==> src/rtl/ps2_pkg.sv <==
// rtl/ps2_pkg.sv - shared PS/2 host definitions: transmit FSM states, command/response codes
package ps2_pkg;

    typedef enum logic [2:0] {
        TX_IDLE,
        TX_INHIBIT,
        TX_RTS,
        TX_SEND,
        TX_WAIT_ACK,
        TX_RELEASE
    } tx_state_t;

    localparam logic [7:0] CMD_SET_LEDS = 8'hED;
    localparam logic [7:0] CMD_RESET    = 8'hFF;
    localparam logic [7:0] CMD_ENABLE   = 8'hF4;
    localparam logic [7:0] CMD_ECHO     = 8'hEE;
    localparam logic [7:0] RSP_ACK      = 8'hFA;

    // PS/2 frames carry odd parity over the eight data bits
    function automatic logic odd_parity(input logic [7:0] data);
        return ~^data;
    endfunction

endpackage

==> src/rtl/ps2_line_sync.sv <==
// rtl/ps2_line_sync.sv - 2-flop synchronizers and falling-edge detectors for the PS/2 clock and data lines
module ps2_line_sync (
    input  logic clk_50,
    input  logic reset_n,
    input  logic ps2_clk,
    input  logic ps2_dat,
    output logic clk_sync,
    output logic dat_sync,
    output logic clk_fall,
    output logic dat_fall
);

    logic clk_meta, clk_cur, clk_prev;
    logic dat_meta, dat_cur, dat_prev;

    // Idle bus is pulled high, so reset to 1 to avoid a false edge after reset
    always_ff @(posedge clk_50) begin
        if (!reset_n) begin
            clk_meta <= 1'b1;
            clk_cur  <= 1'b1;
            clk_prev <= 1'b1;
            dat_meta <= 1'b1;
            dat_cur  <= 1'b1;
            dat_prev <= 1'b1;
        end else begin
            clk_meta <= ps2_clk;
            clk_cur  <= clk_meta;
            clk_prev <= clk_cur;
            dat_meta <= ps2_dat;
            dat_cur  <= dat_meta;
            dat_prev <= dat_cur;
        end
    end

    assign clk_sync = clk_cur;
    assign dat_sync = dat_cur;
    assign clk_fall = clk_prev & ~clk_cur;
    assign dat_fall = dat_prev & ~dat_cur;

endmodule

==> src/rtl/kbd_command_tx.sv <==
// rtl/kbd_command_tx.sv - PS/2 host-to-device command transmitter (inhibit, request-to-send, frame, ACK)
module kbd_command_tx #(
    parameter int INHIBIT_CYCLES = 6000,
    parameter int TIMEOUT_CYCLES = 750000
) (
    input  logic       clk_50,
    input  logic       reset_n,
    input  logic [7:0] tx_data,
    input  logic       tx_valid,
    output logic       tx_ready,
    output logic       tx_done,
    output logic       tx_error,
    output logic       busy,
    input  logic       PS2_CLK,
    input  logic       PS2_DAT,
    output logic       PS2_CLK_OE,
    output logic       PS2_DAT_OE
);

    import ps2_pkg::*;

    localparam logic [19:0] INHIBIT_LAST = 20'(INHIBIT_CYCLES - 1);
    localparam logic [19:0] TIMEOUT_LAST = 20'(TIMEOUT_CYCLES - 1);

    tx_state_t   state, state_next;
    logic [19:0] cnt;
    logic        cnt_clear;
    logic [3:0]  edge_cnt;
    logic [7:0]  data_reg;
    logic        parity_reg;
    logic        dat_bit;
    logic        ack_seen;
    logic        done_set, error_set;
    logic        timeout_hit;

    logic clk_sync, dat_sync, clk_fall, dat_fall;
    logic unused_dat_fall;

    ps2_line_sync u_line_sync (
        .clk_50   (clk_50),
        .reset_n  (reset_n),
        .ps2_clk  (PS2_CLK),
        .ps2_dat  (PS2_DAT),
        .clk_sync (clk_sync),
        .dat_sync (dat_sync),
        .clk_fall (clk_fall),
        .dat_fall (dat_fall)
    );

    assign unused_dat_fall = dat_fall;

    // cnt is shared: inhibit length while in INHIBIT, transfer timeout from SEND onward
    assign timeout_hit = (cnt == TIMEOUT_LAST);

    always_comb begin
        state_next = state;
        cnt_clear  = 1'b0;
        done_set   = 1'b0;
        error_set  = 1'b0;
        case (state)
            TX_IDLE: begin
                if (tx_valid) begin
                    state_next = TX_INHIBIT;
                    cnt_clear  = 1'b1;
                end
            end
            TX_INHIBIT: begin
                if (cnt == INHIBIT_LAST) state_next = TX_RTS;
            end
            TX_RTS: begin
                state_next = TX_SEND;
                cnt_clear  = 1'b1;
            end
            TX_SEND: begin
                if (timeout_hit) begin
                    state_next = TX_IDLE;
                    error_set  = 1'b1;
                end else if (clk_fall && edge_cnt == 4'd9) begin
                    state_next = TX_WAIT_ACK;
                end
            end
            TX_WAIT_ACK: begin
                if (timeout_hit) begin
                    state_next = TX_IDLE;
                    error_set  = 1'b1;
                end else if (clk_fall) begin
                    if (!dat_sync) begin
                        state_next = TX_RELEASE;
                    end else begin
                        state_next = TX_IDLE;
                        error_set  = 1'b1;
                    end
                end
            end
            TX_RELEASE: begin
                if (timeout_hit) begin
                    state_next = TX_IDLE;
                    error_set  = 1'b1;
                end else if (ack_seen && clk_sync && dat_sync) begin
                    state_next = TX_IDLE;
                    done_set   = 1'b1;
                end
            end
            default: state_next = TX_IDLE;
        endcase
    end

    always_ff @(posedge clk_50) begin
        if (!reset_n) begin
            state      <= TX_IDLE;
            cnt        <= '0;
            edge_cnt   <= '0;
            data_reg   <= '0;
            parity_reg <= 1'b0;
            dat_bit    <= 1'b0;
            ack_seen   <= 1'b0;
            tx_done    <= 1'b0;
            tx_error   <= 1'b0;
        end else begin
            state    <= state_next;
            tx_done  <= done_set;
            tx_error <= error_set;

            if (cnt_clear) begin
                cnt <= '0;
            end else if (state != TX_IDLE) begin
                cnt <= cnt + 20'd1;
            end

            case (state)
                TX_IDLE: begin
                    if (tx_valid) begin
                        data_reg   <= tx_data;
                        parity_reg <= odd_parity(tx_data);
                        ack_seen   <= 1'b0;
                    end
                end
                TX_RTS: begin
                    edge_cnt <= '0;
                    dat_bit  <= 1'b1;
                end
                // Host changes data after each device falling edge: 8 data bits, parity, then stop
                TX_SEND: begin
                    if (clk_fall) begin
                        edge_cnt <= edge_cnt + 4'd1;
                        if (edge_cnt < 4'd8) begin
                            dat_bit <= ~data_reg[edge_cnt[2:0]];
                        end else if (edge_cnt == 4'd8) begin
                            dat_bit <= ~parity_reg;
                        end else begin
                            dat_bit <= 1'b0;
                        end
                    end
                end
                TX_WAIT_ACK: begin
                    if (clk_fall && !dat_sync) ack_seen <= 1'b1;
                end
                default: ;
            endcase
        end
    end

    assign tx_ready   = (state == TX_IDLE);
    assign busy       = (state != TX_IDLE);
    assign PS2_CLK_OE = (state == TX_INHIBIT) || (state == TX_RTS);
    assign PS2_DAT_OE = (state == TX_RTS) || ((state == TX_SEND) && dat_bit);

endmodule

==> config.mk <==
export PLATFORM = asap7
export DESIGN_NAME = kbd_command_tx
export DESIGN_NICKNAME = d
export VERILOG_FILES = /design/src/rtl/ps2_pkg.sv /design/src/rtl/ps2_line_sync.sv /design/src/rtl/kbd_command_tx.sv
export SDC_FILE = /design/constraint.sdc
export NUM_CORES = 1
export LEC_CHECK = 0
export ABC_AREA = 1
export BUFFER_PORTS_ARGS = -buffer_cell BUFx2_ASAP7_75t_R
export CORE_MARGIN = 0.5
export CORE_UTILIZATION = 65
export CORNER = BC
export CTS_CLUSTER_SIZE = 25
export DETAILED_ROUTE_END_ITERATION = 10
export GPL_TIMING_DRIVEN = 0
export HOLD_SLACK_MARGIN = 8.0
export PLACE_DENSITY_LB_ADDON = 0.05
export SETUP_SLACK_MARGIN = 10.0
export SYNTH_ARGS = -nofsm -noshare
export SYNTH_HDL_FRONTEND = slang
export SYNTH_SLANG_ARGS = --single-unit
==> constraint.sdc <==
# times in ps, capacitances in fF
create_clock -name clk_50 -period 455 [get_ports clk_50]
set_input_delay 91 -clock clk_50 [delete_from_list [all_inputs] [get_ports clk_50]]
set_output_delay 91 -clock clk_50 [all_outputs]
set_load 0.5 [all_outputs]
---- Word level (Yosys, flattened, before mapping) ----
Index checks and enable logic that the tools add are counted.
word-level totals
  bits in registers ....................... 45
  latch bits .............................. 0
  bits in writable memories ............... 0
  memory bits (read-only) ................. 0
  bits of input ports ..................... 13
  logic and storage cells ................. 89
  memories kept ........................... 0
cells by class
  $add $sub $neg .......................... 2
  multipliers ............................. 0
  divide/modulo/power cells ............... 0
  $lt $le $gt $ge ......................... 2
  eq/ne operators ......................... 16
  shift operators ......................... 0
  multiplexer cells ....................... 29
  bitwise gates (word level) .............. 6
  reduce and logical (&&, ||, !) cells .... 20
operators with widths
  kind                   count
  $mux 3                 9
  $add 20x1->20 const B  1
  $eq 20x13->1 const B   1
  $eq 20x20->1 const B   1
  $pmux 3 s6             1
  $mux 1                 12
  $ne 3x3->1 const B     3
  $eq 4x4->1 const B     2
  $ne 2x2->1 const B     4
  $pmux 1 s2             4
  $pmux 4 s2             1
  $reduce_xnor 8->1      1
  $eq 3x2->1 const B     2
  $eq 3x3->1 const B     2
  $logic_and 1x1->1      5
  $not 1->1              5
  $reduce_and 5->1       1
  $add 4x1->4 const B    1
  $lt 3x4->1 const B     1
  $lt 4x4->1 const B     1
  $mux 4                 1
  $reduce_and 2->1       2
  $reduce_bool 2->1      2
  $reduce_or 2->1        2
  9 further kinds        10

---- Depth between registers and ports, before layout ----
Gate-level depths: netlist of the first run.
  depth after elaboration ................. 6
  gate-level depth with buffers ........... 10
  gate-level depth less buffers ........... 10

---- Modules after synthesis ----
Synthesis of the first run repeated with hierarchy kept, for this count alone.
unflattened totals
  cells, all modules ...................... 306
  area, all modules ....................... 37.660 um^2
modules (own cells, without submodules)
  module          times used  cells an instance  area an instance (um^2)
  kbd_command_tx  1           287                34.336
  ps2_line_sync   1           19                 3.324

---- Worst setup path after synthesis of the first run ----
Ideal clock, no wire load.
  path kind ............................... register -> output
  start point ............................. register state[0]
  end point ............................... output port PS2_CLK_OE
  arrival ................................. 108.5 ps
  required time ........................... 364.0 ps
  path slack .............................. 255.5 ps
  cell stages (with the launch flop) ...... 4
  cell sequence ........................... DFFHQNx1 > INVx2 > AND3x1 > AO21x1
on the way
  word-level cells in the longest chain between the ends .. 2
  elaborated cells on any way between the ends .. 3
  classes of those cells .................. eq/ne (2); reduce/logical (1)
ends and longest elaborated chain
  element                                   line                   source
  from (decl)                               kbd_command_tx.sv:25   tx_state_t state, state_next;
  from (signal assigned)                    kbd_command_tx.sv:120  state <= state_next;
  $eq 3x1->1 or $eq 3x2->1 (tied branches)  kbd_command_tx.sv:165  assign PS2_CLK_OE = (state == TX_INHIBIT) || (state == TX_RTS);
  $logic_or 1x1->1 *                        kbd_command_tx.sv:165
  to (decl)                                 kbd_command_tx.sv:16   output logic PS2_CLK_OE,
Mark *: on every way between the ends. The rest lies on a longest branch, timed or not.

---- Worst setup path after layout of the first run ----
Same ends and word-level chain as after synthesis.

==> results by group, run 1 <==
Setup path
  – CP Launch Type: flip-flop
  – Crit path capture type: primary output
  – Critical path, cell by cell: INVx2 -> AND3x1 -> AO21x1 -> BUFx2
  – WP data required: 364 ps
  – Critical-path maximum fanout: 7
  – WS Path Type: reg2out
  – WP data arrival: 180 ps
  – CP peak stage delay: 52 ps
  – Reg2Reg Depth: 7
  – CP max-delay cell: DFFHQNx1

Routing
  – Drt total wl: 577 um
  – DR vias: 2,572
  – Detail Route Antenna Nets: 0
  – DR pass1 iterations: 4
  – # DRC: 0
  – Drt wl/cell: 1.42 um
  – Vias/cell: 6.33
  – Drt first-iter violations: 22

Clock tree
  – Post-CTS resize count: 0
  – # clock sinks: 45
  – Hold buffers post-CTS: 0
  – Cts bufs inserted: 5
  – Post-CTS Setup Inserts: 0
  – Worst-path clk slew: between 30 and 40 ps
  – Root Driver: BUFx2
  – CTS tree: built
  – H-tree depth: 2
  – Clock Latency Late Sink: 41 ps
  – Clock buffer depth: 2

Power
  – Total power: 441 uW
  – Peak supply drop: ~2400 uV
  – Pwr dens: 10,400 mW/mm^2
  – Lkg Pwr: between 0.02 and 0.03 uW

Yosys
  – Syn Inst Count: around 320
  – Synthesized net count: between 300 and 400
  – Async set or reset register ratio after synthesis: 0%
  – Largest family of logic cells by synthesized area: simple AND/OR/NAND/NOR gates
  – Library cells used by synthesis: 36
  – #FFs+latches synth: between 40 and 50
  – Xor/xnor share of the synthesized area: 2.90%
  – Compound-cell area share of the yosys netlist: 18.8%
  – Avg Cell Area, Syn: around 0.12 um^2
  – Primary FF master, synth: DFFHQNx1
  – Cell Area, Synth: 38.7 um^2
  – Yosys warns: 1
  – Register area share after synthesis: approximately 34%
  – Adder-Cell Fraction of Synth Area: 0%
  – Simple-gate share of the synthesized area: a little over a third

Finish
  – Syn-to-layout area delta: 9.75%
  – Max FFs per register: 20
  – Diode count: 0
  – FILL cells: 337
  – Share of cells above drive strength 1: 28.0%
  – Fin util: 73.3%
  – Fin nets: 362
  – Finished Layout Cells: 406

Floorplanning
  – Starting Density: 66.8%
  – Die Ht: 8.72 um
  – Core Area: 58.0 um^2
  – I/O Pins: 19
  – Die Span X: 8.72 um
  – Row cnt: 28
  – Total die area: 76.0 um^2

Global route
  – Largest net degree at the start of global routing: 14
  – Total grt overflow: 0
  – Vias in the first global route: 2,459
  – GRT Total Usage: between 10% and 20%
  – First-pass GRT wire length: 1.02 mm

Min path
  – Hold Path Depth: 1
  – Min-delay worst type: reg2reg

STA
  – Final hold vios: 0
  – Fin crit period: 271 ps
  – Final period util: 59.5%
  – Worst-margin pin slew: 52.8 ps
  – Max Slew Vio Count: 0
  – Endpoints failing setup: 0
  – Max_slew headroom: 83.5%
  – Hold WS: a little over 30 ps
  – Worst Clk Skew: ~4.2 ps
  – RSZ-0062 raised after global routing: no
  – Setup TNS Final: 0 ps
  – Max Clk Rate: 3690 MHz

Placed design
  – DP Wirelength: 461 um
  – Placed Cells: slightly below 400
  – I/O Buffers: 18
  – GP Congestion: around 0.55

Job
  – Max-Cap Viols: 0

Run status
  – Outcome: finished, final reports clean
[metal layers]
metal / vias up / global-route usage (%) / wire length, um / share of wire (%)
M7: - / 0 / 0 / 0
M6: 0 / 0 / 0 / 0
M5: 0 / 2.98 / 16 / 2.8
M4: 24 / 2.47 / 29 / 5.0
M3: 92 / 21.8 / 310 / 54
M2: 1367 / 22.3 / 221 / 38
M1: 1089 / - / - / -
[where the power goes]
group / switching, uW / internal [uW] / leakage (uW)
logic: 89.4 / 75.0 / 0.0186
registers: 11.9 / 176 / 0.00722
clock network: 48.2 / 40.4 / 0.000620
[cells in the final DEF (no fill, tap or decap), types with 6 or more instances in the layout]
| cell type | n |
|---|---|
| NAND2x1 | 41 |
| INVx1 | 49 |
| XOR2x2 | 6 |
| AOI21x1 | 15 |
| DFFHQNx1 | 45 |
| NOR2x1 | 30 |
| AND2x2 | 13 |
| NAND3x1 | 7 |
| OA21x2 | 17 |
| OAI21x1 | 9 |
| BUFx2 | 30 |
| AND3x1 | 25 |
| AO21x1 | 16 |
[critical path, delay by kind of cell, from the launching register on]
family	cells	cell delay, ps
AOI/OAI and AO/OA	1	20
DFF	1	52
buffers and inverters	2	36
and+or+nand+nor	1	31
[metrics by stage]
| step | setup WS [ps] | cell area (um^2) |
|---|---|---|
| 2_1_floorplan | 256 | 38.7 |
| 3_3_place_gp | 227 | 41.7 |
| 3_5_place_dp | 227 | 41.7 |
| 4_1_cts | 185 | 42.5 |
| 5_1_grt | 176 | 42.5 |
| 6_report | 184 | 42.5 |
[synthesized netlist by cell type, types with 2 or more instances]
cell type	instances	area share, %
INVx1	49	5.5
DFFHQNx1	45	34
NAND2x1	41	9.3
NOR2x1	30	6.8
AND3x1	25	5.6
OA21x2	17	4.5
AO21x1	16	3.6
AOI21x1	15	4.5
AND2x2	13	2.9
OAI21x1	9	2.7
BUFx2	7	1.3
NAND3x1	7	2.9
XOR2x2	6	2.5
NAND2x2	5	1.9
OA211x2	5	1.5
AND4x1	4	1.1
OR2x2	4	0.90
INVx2	3	0.45
NOR2x2	3	1.1
AOI211x1	2	0.90
BUFx3	2	0.45
OR4x1	2	0.53
[cells by family after synthesis]
group	count (synthesis)
AOI/OAI and AO/OA	67
xor gates and xnor gates	7
buffers and inverters	64
DFF	45
and+or+nand+nor	141
[path summary, 6_finish.rpt]
kind,from,end,slack (ps)
hold / removal,u_line_sync.dat_meta,u_line_sync.dat_sync,31
setup reg to reg,state[1],cnt[4],249
hold reg to reg,u_line_sync.dat_meta,u_line_sync.dat_sync,31
setup / recovery,state[0],PS2_CLK_OE,184
[area by class of cell]
cell class                 instances  area [um^2]  share of cell area, %
sequential                        45         13.1                   30.9
multi-input combinational        215         22.3                   52.5
buffer                            10        0.831                   1.95
inverter                          54         2.48                   5.83
tap                               56         1.63                   3.84
clock buffer                       8        0.831                   1.95
timing repair buffer              18         1.31                   3.09
Note: power is estimated with default switching activity, not from simulation.
==> run 2: changes to the inputs <==
--- a/config.mk
+++ b/config.mk
@@ -5,10 +5,10 @@
 export SDC_FILE = /design/constraint.sdc
 export NUM_CORES = 1
 export LEC_CHECK = 0
-export ABC_AREA = 1
+export ABC_AREA = 0
 export BUFFER_PORTS_ARGS = -buffer_cell BUFx2_ASAP7_75t_R
 export CORE_MARGIN = 0.5
-export CORE_UTILIZATION = 65
+export CORE_UTILIZATION = 54
 export CORNER = BC
 export CTS_CLUSTER_SIZE = 25
 export DETAILED_ROUTE_END_ITERATION = 10
==> constraint.sdc (replaced) <==
# times in ps, capacitances in fF
create_clock -name clk_50 -period 240 [get_ports clk_50]
set_input_delay 48 -clock clk_50 [delete_from_list [all_inputs] [get_ports clk_50]]
set_output_delay 48 -clock clk_50 [all_outputs]
set_load 0.5 [all_outputs]
==> results by group, run 2 <==
Finish
  – Syn-to-layout area delta: 14.9%
  – Commonest cells after routing, fill and taps aside: DFFHQNx1 (43), NAND2x1 (37), BUFx2 (33)
  – Share of cells above drive strength 1: 38.0% (+10 points)
  – Diode count: 0 (unchanged)
  – Most common cell after layout, fill and taps aside: DFFHQNx1
  – Post-Layout Inst Area: 37.8 um^2 (-11%)
  – Fin nets: 309 (-15%)
  – Max FFs per register: 20 (unchanged)

Floorplanning
  – Total die area: 77.5 um^2 (+1.9%)
  – Core Area: 58.4 um^2 (+0.70%)
  – Die Ht: 8.80 um (+0.94%)
  – I/O Pins: 19 (unchanged)
  – Starting Density: 56.3% (-11 points)
  – Die Span X: 8.80 um (+0.94%)
  – Row cnt: 28 (unchanged)

Setup path
  – WP data arrival: 269 ps (+89 ps)
  – Critical path, cell by cell: OR4x2 -> OR5x1 -> OR5x1 -> BUFx3 -> OR4x1 -> XOR2x2 -> AND2x4
  – CP Launch Type: flip-flop
  – WP data required: 277 ps (-87 ps)
  – Largest delay contributor family on the critical path: simple AND/OR/NAND/NOR gates
  – CP peak stage delay: 43 ps (-9 ps)
  – Crit path capture type: flip-flop
  – WS Path Type: reg2reg
  – Crit path buf inv count: 1 (-1)
  – Crit path top cell by count: OR5x1
  – CP max-delay cell: DFFHQNx1
  – R2r setup slk: 8 ps (-241 ps)
  – Critical-path maximum fanout: 2 (-5)

STA
  – Max Clk Rate: 4300 MHz
  – Endpoints failing setup: 0 (unchanged)
  – Worst-margin pin slew: 56.3 ps (+3.47 ps)
  – Max_slew headroom: 82.4% (-1.1 points)
  – RSZ-0062 raised after global routing: yes
  – Hold WS: 18.3 ps (-12.8 ps)
  – Max Slew Vio Count: 0 (unchanged)
  – Final period util: between 90% and 100%
  – Worst Clk Skew: 4.46 ps (+0.222 ps)
  – Fin crit period: 232 ps
  – Final hold vios: 0 (unchanged)

Yosys
  – Synth top area share: 39.9% (+6.0 points)
  – Leading cell type by number of instances after synthesis: DFFHQNx1
  – Syn Inst Count: 257 (-21%)
  – Yosys top cell by area: DFFHQNx1
  – #FFs+latches synth: 45 (unchanged)
  – Register area share after synthesis: 39.9% (+6.0 points)
  – Yosys warns: 1 (unchanged)
  – Avg Cell Area, Syn: 0.128 um^2 (+7.0%)
  – Primary FF master, synth: DFFHQNx1
  – Synth top cells by count: DFFHQNx1 (45), NAND2x1 (37), INVx1 (25)
  – Library cells used by synthesis: 27 (-25%)
  – Cell Area, Synth: 32.9 um^2 (-15%)
  – Synthesized net count: 270 (-20%)
  – Async set or reset register ratio after synthesis: 0% (unchanged)
  – Ranking of synthesized cells by area: DFFHQNx1 (40%), NAND2x1 (9.8%), AND3x1 (6.4%)

Routing
  – Drt total wl: 535 um (-7.3%)
  – Wire length on M3: 239 um (-23%)
  – DR pass1 iterations: 4 (unchanged)
  – DR vias: 2,305 (-10%)
  – Detail Route Antenna Nets: 0 (unchanged)
  – Drt wl/cell: 1.52 um (+6.6%)
  – Drt first-iter violations: 35 (+59%)
  – M4 WL: 49 um (+69%)
  – WL M2: 239 um (+8.1%)
  – Vias/cell: 6.53 (+3.1%)
  – # DRC: 0 (unchanged)

Global route
  – Total grt overflow: 0 (unchanged)
  – Grt M3 use: 15.7% (-6.1 points)
  – Routing usage on M4: 3.22% (+0.75 points)
  – First-pass GRT wire length: 890 um (-13%)
  – M2 Track Usage GR: 23.0% (+0.77 points)
  – Vias in the first global route: 2,052 (-17%)
  – Global routing's busiest layer: M2
  – GRT Total Usage: 9.03% (-1.2 points)
  – Largest net degree at the start of global routing: 14 (unchanged)

Job
  – Max-Cap Viols: 0 (unchanged)

Clock tree
  – Clock Latency Late Sink: 41 ps (about the same)
  – Root Driver: BUFx2
  – H-tree depth: 2 (unchanged)
  – CTS tree: built
  – Worst-path clk slew: 30 ps (about the same)
  – # clock sinks: 45 (unchanged)
  – Clock buffer depth: 2 (unchanged)
  – Cts bufs inserted: 5 (unchanged)

Placed design
  – DP Wirelength: 394 um (-15%)
  – I/O Buffers: 18 (unchanged)
  – Placed cell area: 35.8 um^2 (-14%)
  – GP Congestion: 0.529 (-4.2%)

Min path
  – Min-delay worst type: in2reg

Power
  – Pwr dens: 22,800 mW/mm^2 (+120%)
  – Peak supply drop: 5570 uV (+140%)
  – Total power: 862 uW (+96%)
  – Lkg Pwr: 0.0247 uW (-6.5%)

Run status
  – Outcome: finished, final reports clean
-- run 2: cell count changes in the layout (fill, tap and decap cells not counted), sizes merged, moves of 9 or more --
cell | before | now
AOI21 | 15 | 3
BUF | 36 | 50
INV | 54 | 26
NAND2 | 46 | 37
NOR2 | 33 | 2
OA21 | 17 | 7
OA211 | 5 | 17
OR3 | 1 | 13
-- run 2: metal layers --
layer	vias up	share of wire, %
M5	0	1.3
M7	-	0
M3	108	45
M1	967	-
M4	11	9.2
M2	1219	45
M6	0	0
-- run 2: logic make-up (layout without fill, tap and decap cells) --
logic type | Yosys count | after routing | share of synthesized area, %
xor+xnor | 10 | 10 | 4.88
flops | 45 | 45 | 39.9
buf+inv | 36 | 76 | 5.81
compound gates | 48 | 48 | 16.2
simple gates | 118 | 118 | 33.2
-- run 2: final timing paths --
check / from / cells after the start / endpoint
setup reg to reg: cnt[3] / 7 / cnt[19]
hold / removal: PS2_CLK / 2 / u_line_sync.clk_meta
hold reg to reg: u_line_sync.clk_meta / 1 / u_line_sync.clk_sync
setup / recovery: cnt[3] / 7 / cnt[19]
-- run 2: repair_timing --
item                       4_1_cts  5_1_grt
setup endpoints to repair        7        3
setup buffers                   12        2
pin swaps                        5        5
hold buffers                     0        0
hold endpoints to repair         0        0
gates resized for setup          4        1
-- run 2: metrics by stage --
stage	instances	setup slack, ps	utilization, %	TNS (ps)
6_report	353	7.66	64.7	0
5_1_grt	353	3.18	64.7	0
4_1_cts	351	6.58	64.4	0
3_5_place_dp	331	-32.3	61.4	-50.4
3_3_place_gp	331	-32.4	61.4	-50.0
2_1_floorplan	257	-22.1	-	-29.7
-- run 2: where the power goes --
group / internal, uW / leakage (uW) / switching (uW)
clock network: 46.0 / 0.000397 / 91.4
logic: 189 / 0.0170 / 171
registers: 344 / 0.00731 / 20.8
total: 579 / 0.0247 / 284
-- run 2: layout make-up --
| class | count | area [um^2] |
|---|---|---|
| multi-input combinational | 176 | 17.9 |
| sequential | 45 | 13.2 |
| buffer | 11 | 0.831 |
| inverter | 25 | 1.09 |
| tap | 56 | 1.63 |
| clock buffer | 7 | 0.554 |
| clock inverter | 1 | 0.0729 |
| timing repair buffer | 32 | 2.54 |
| fill | 316 | 20.6 |
-- run 2: worst register-to-register path: cells and delay by family (launching register included) --
family | cells | stage delay, ps
xor+xnor | 1 | 26
buf+inv | 1 | 15
flops | 1 | 43
simple gates | 5 | 144
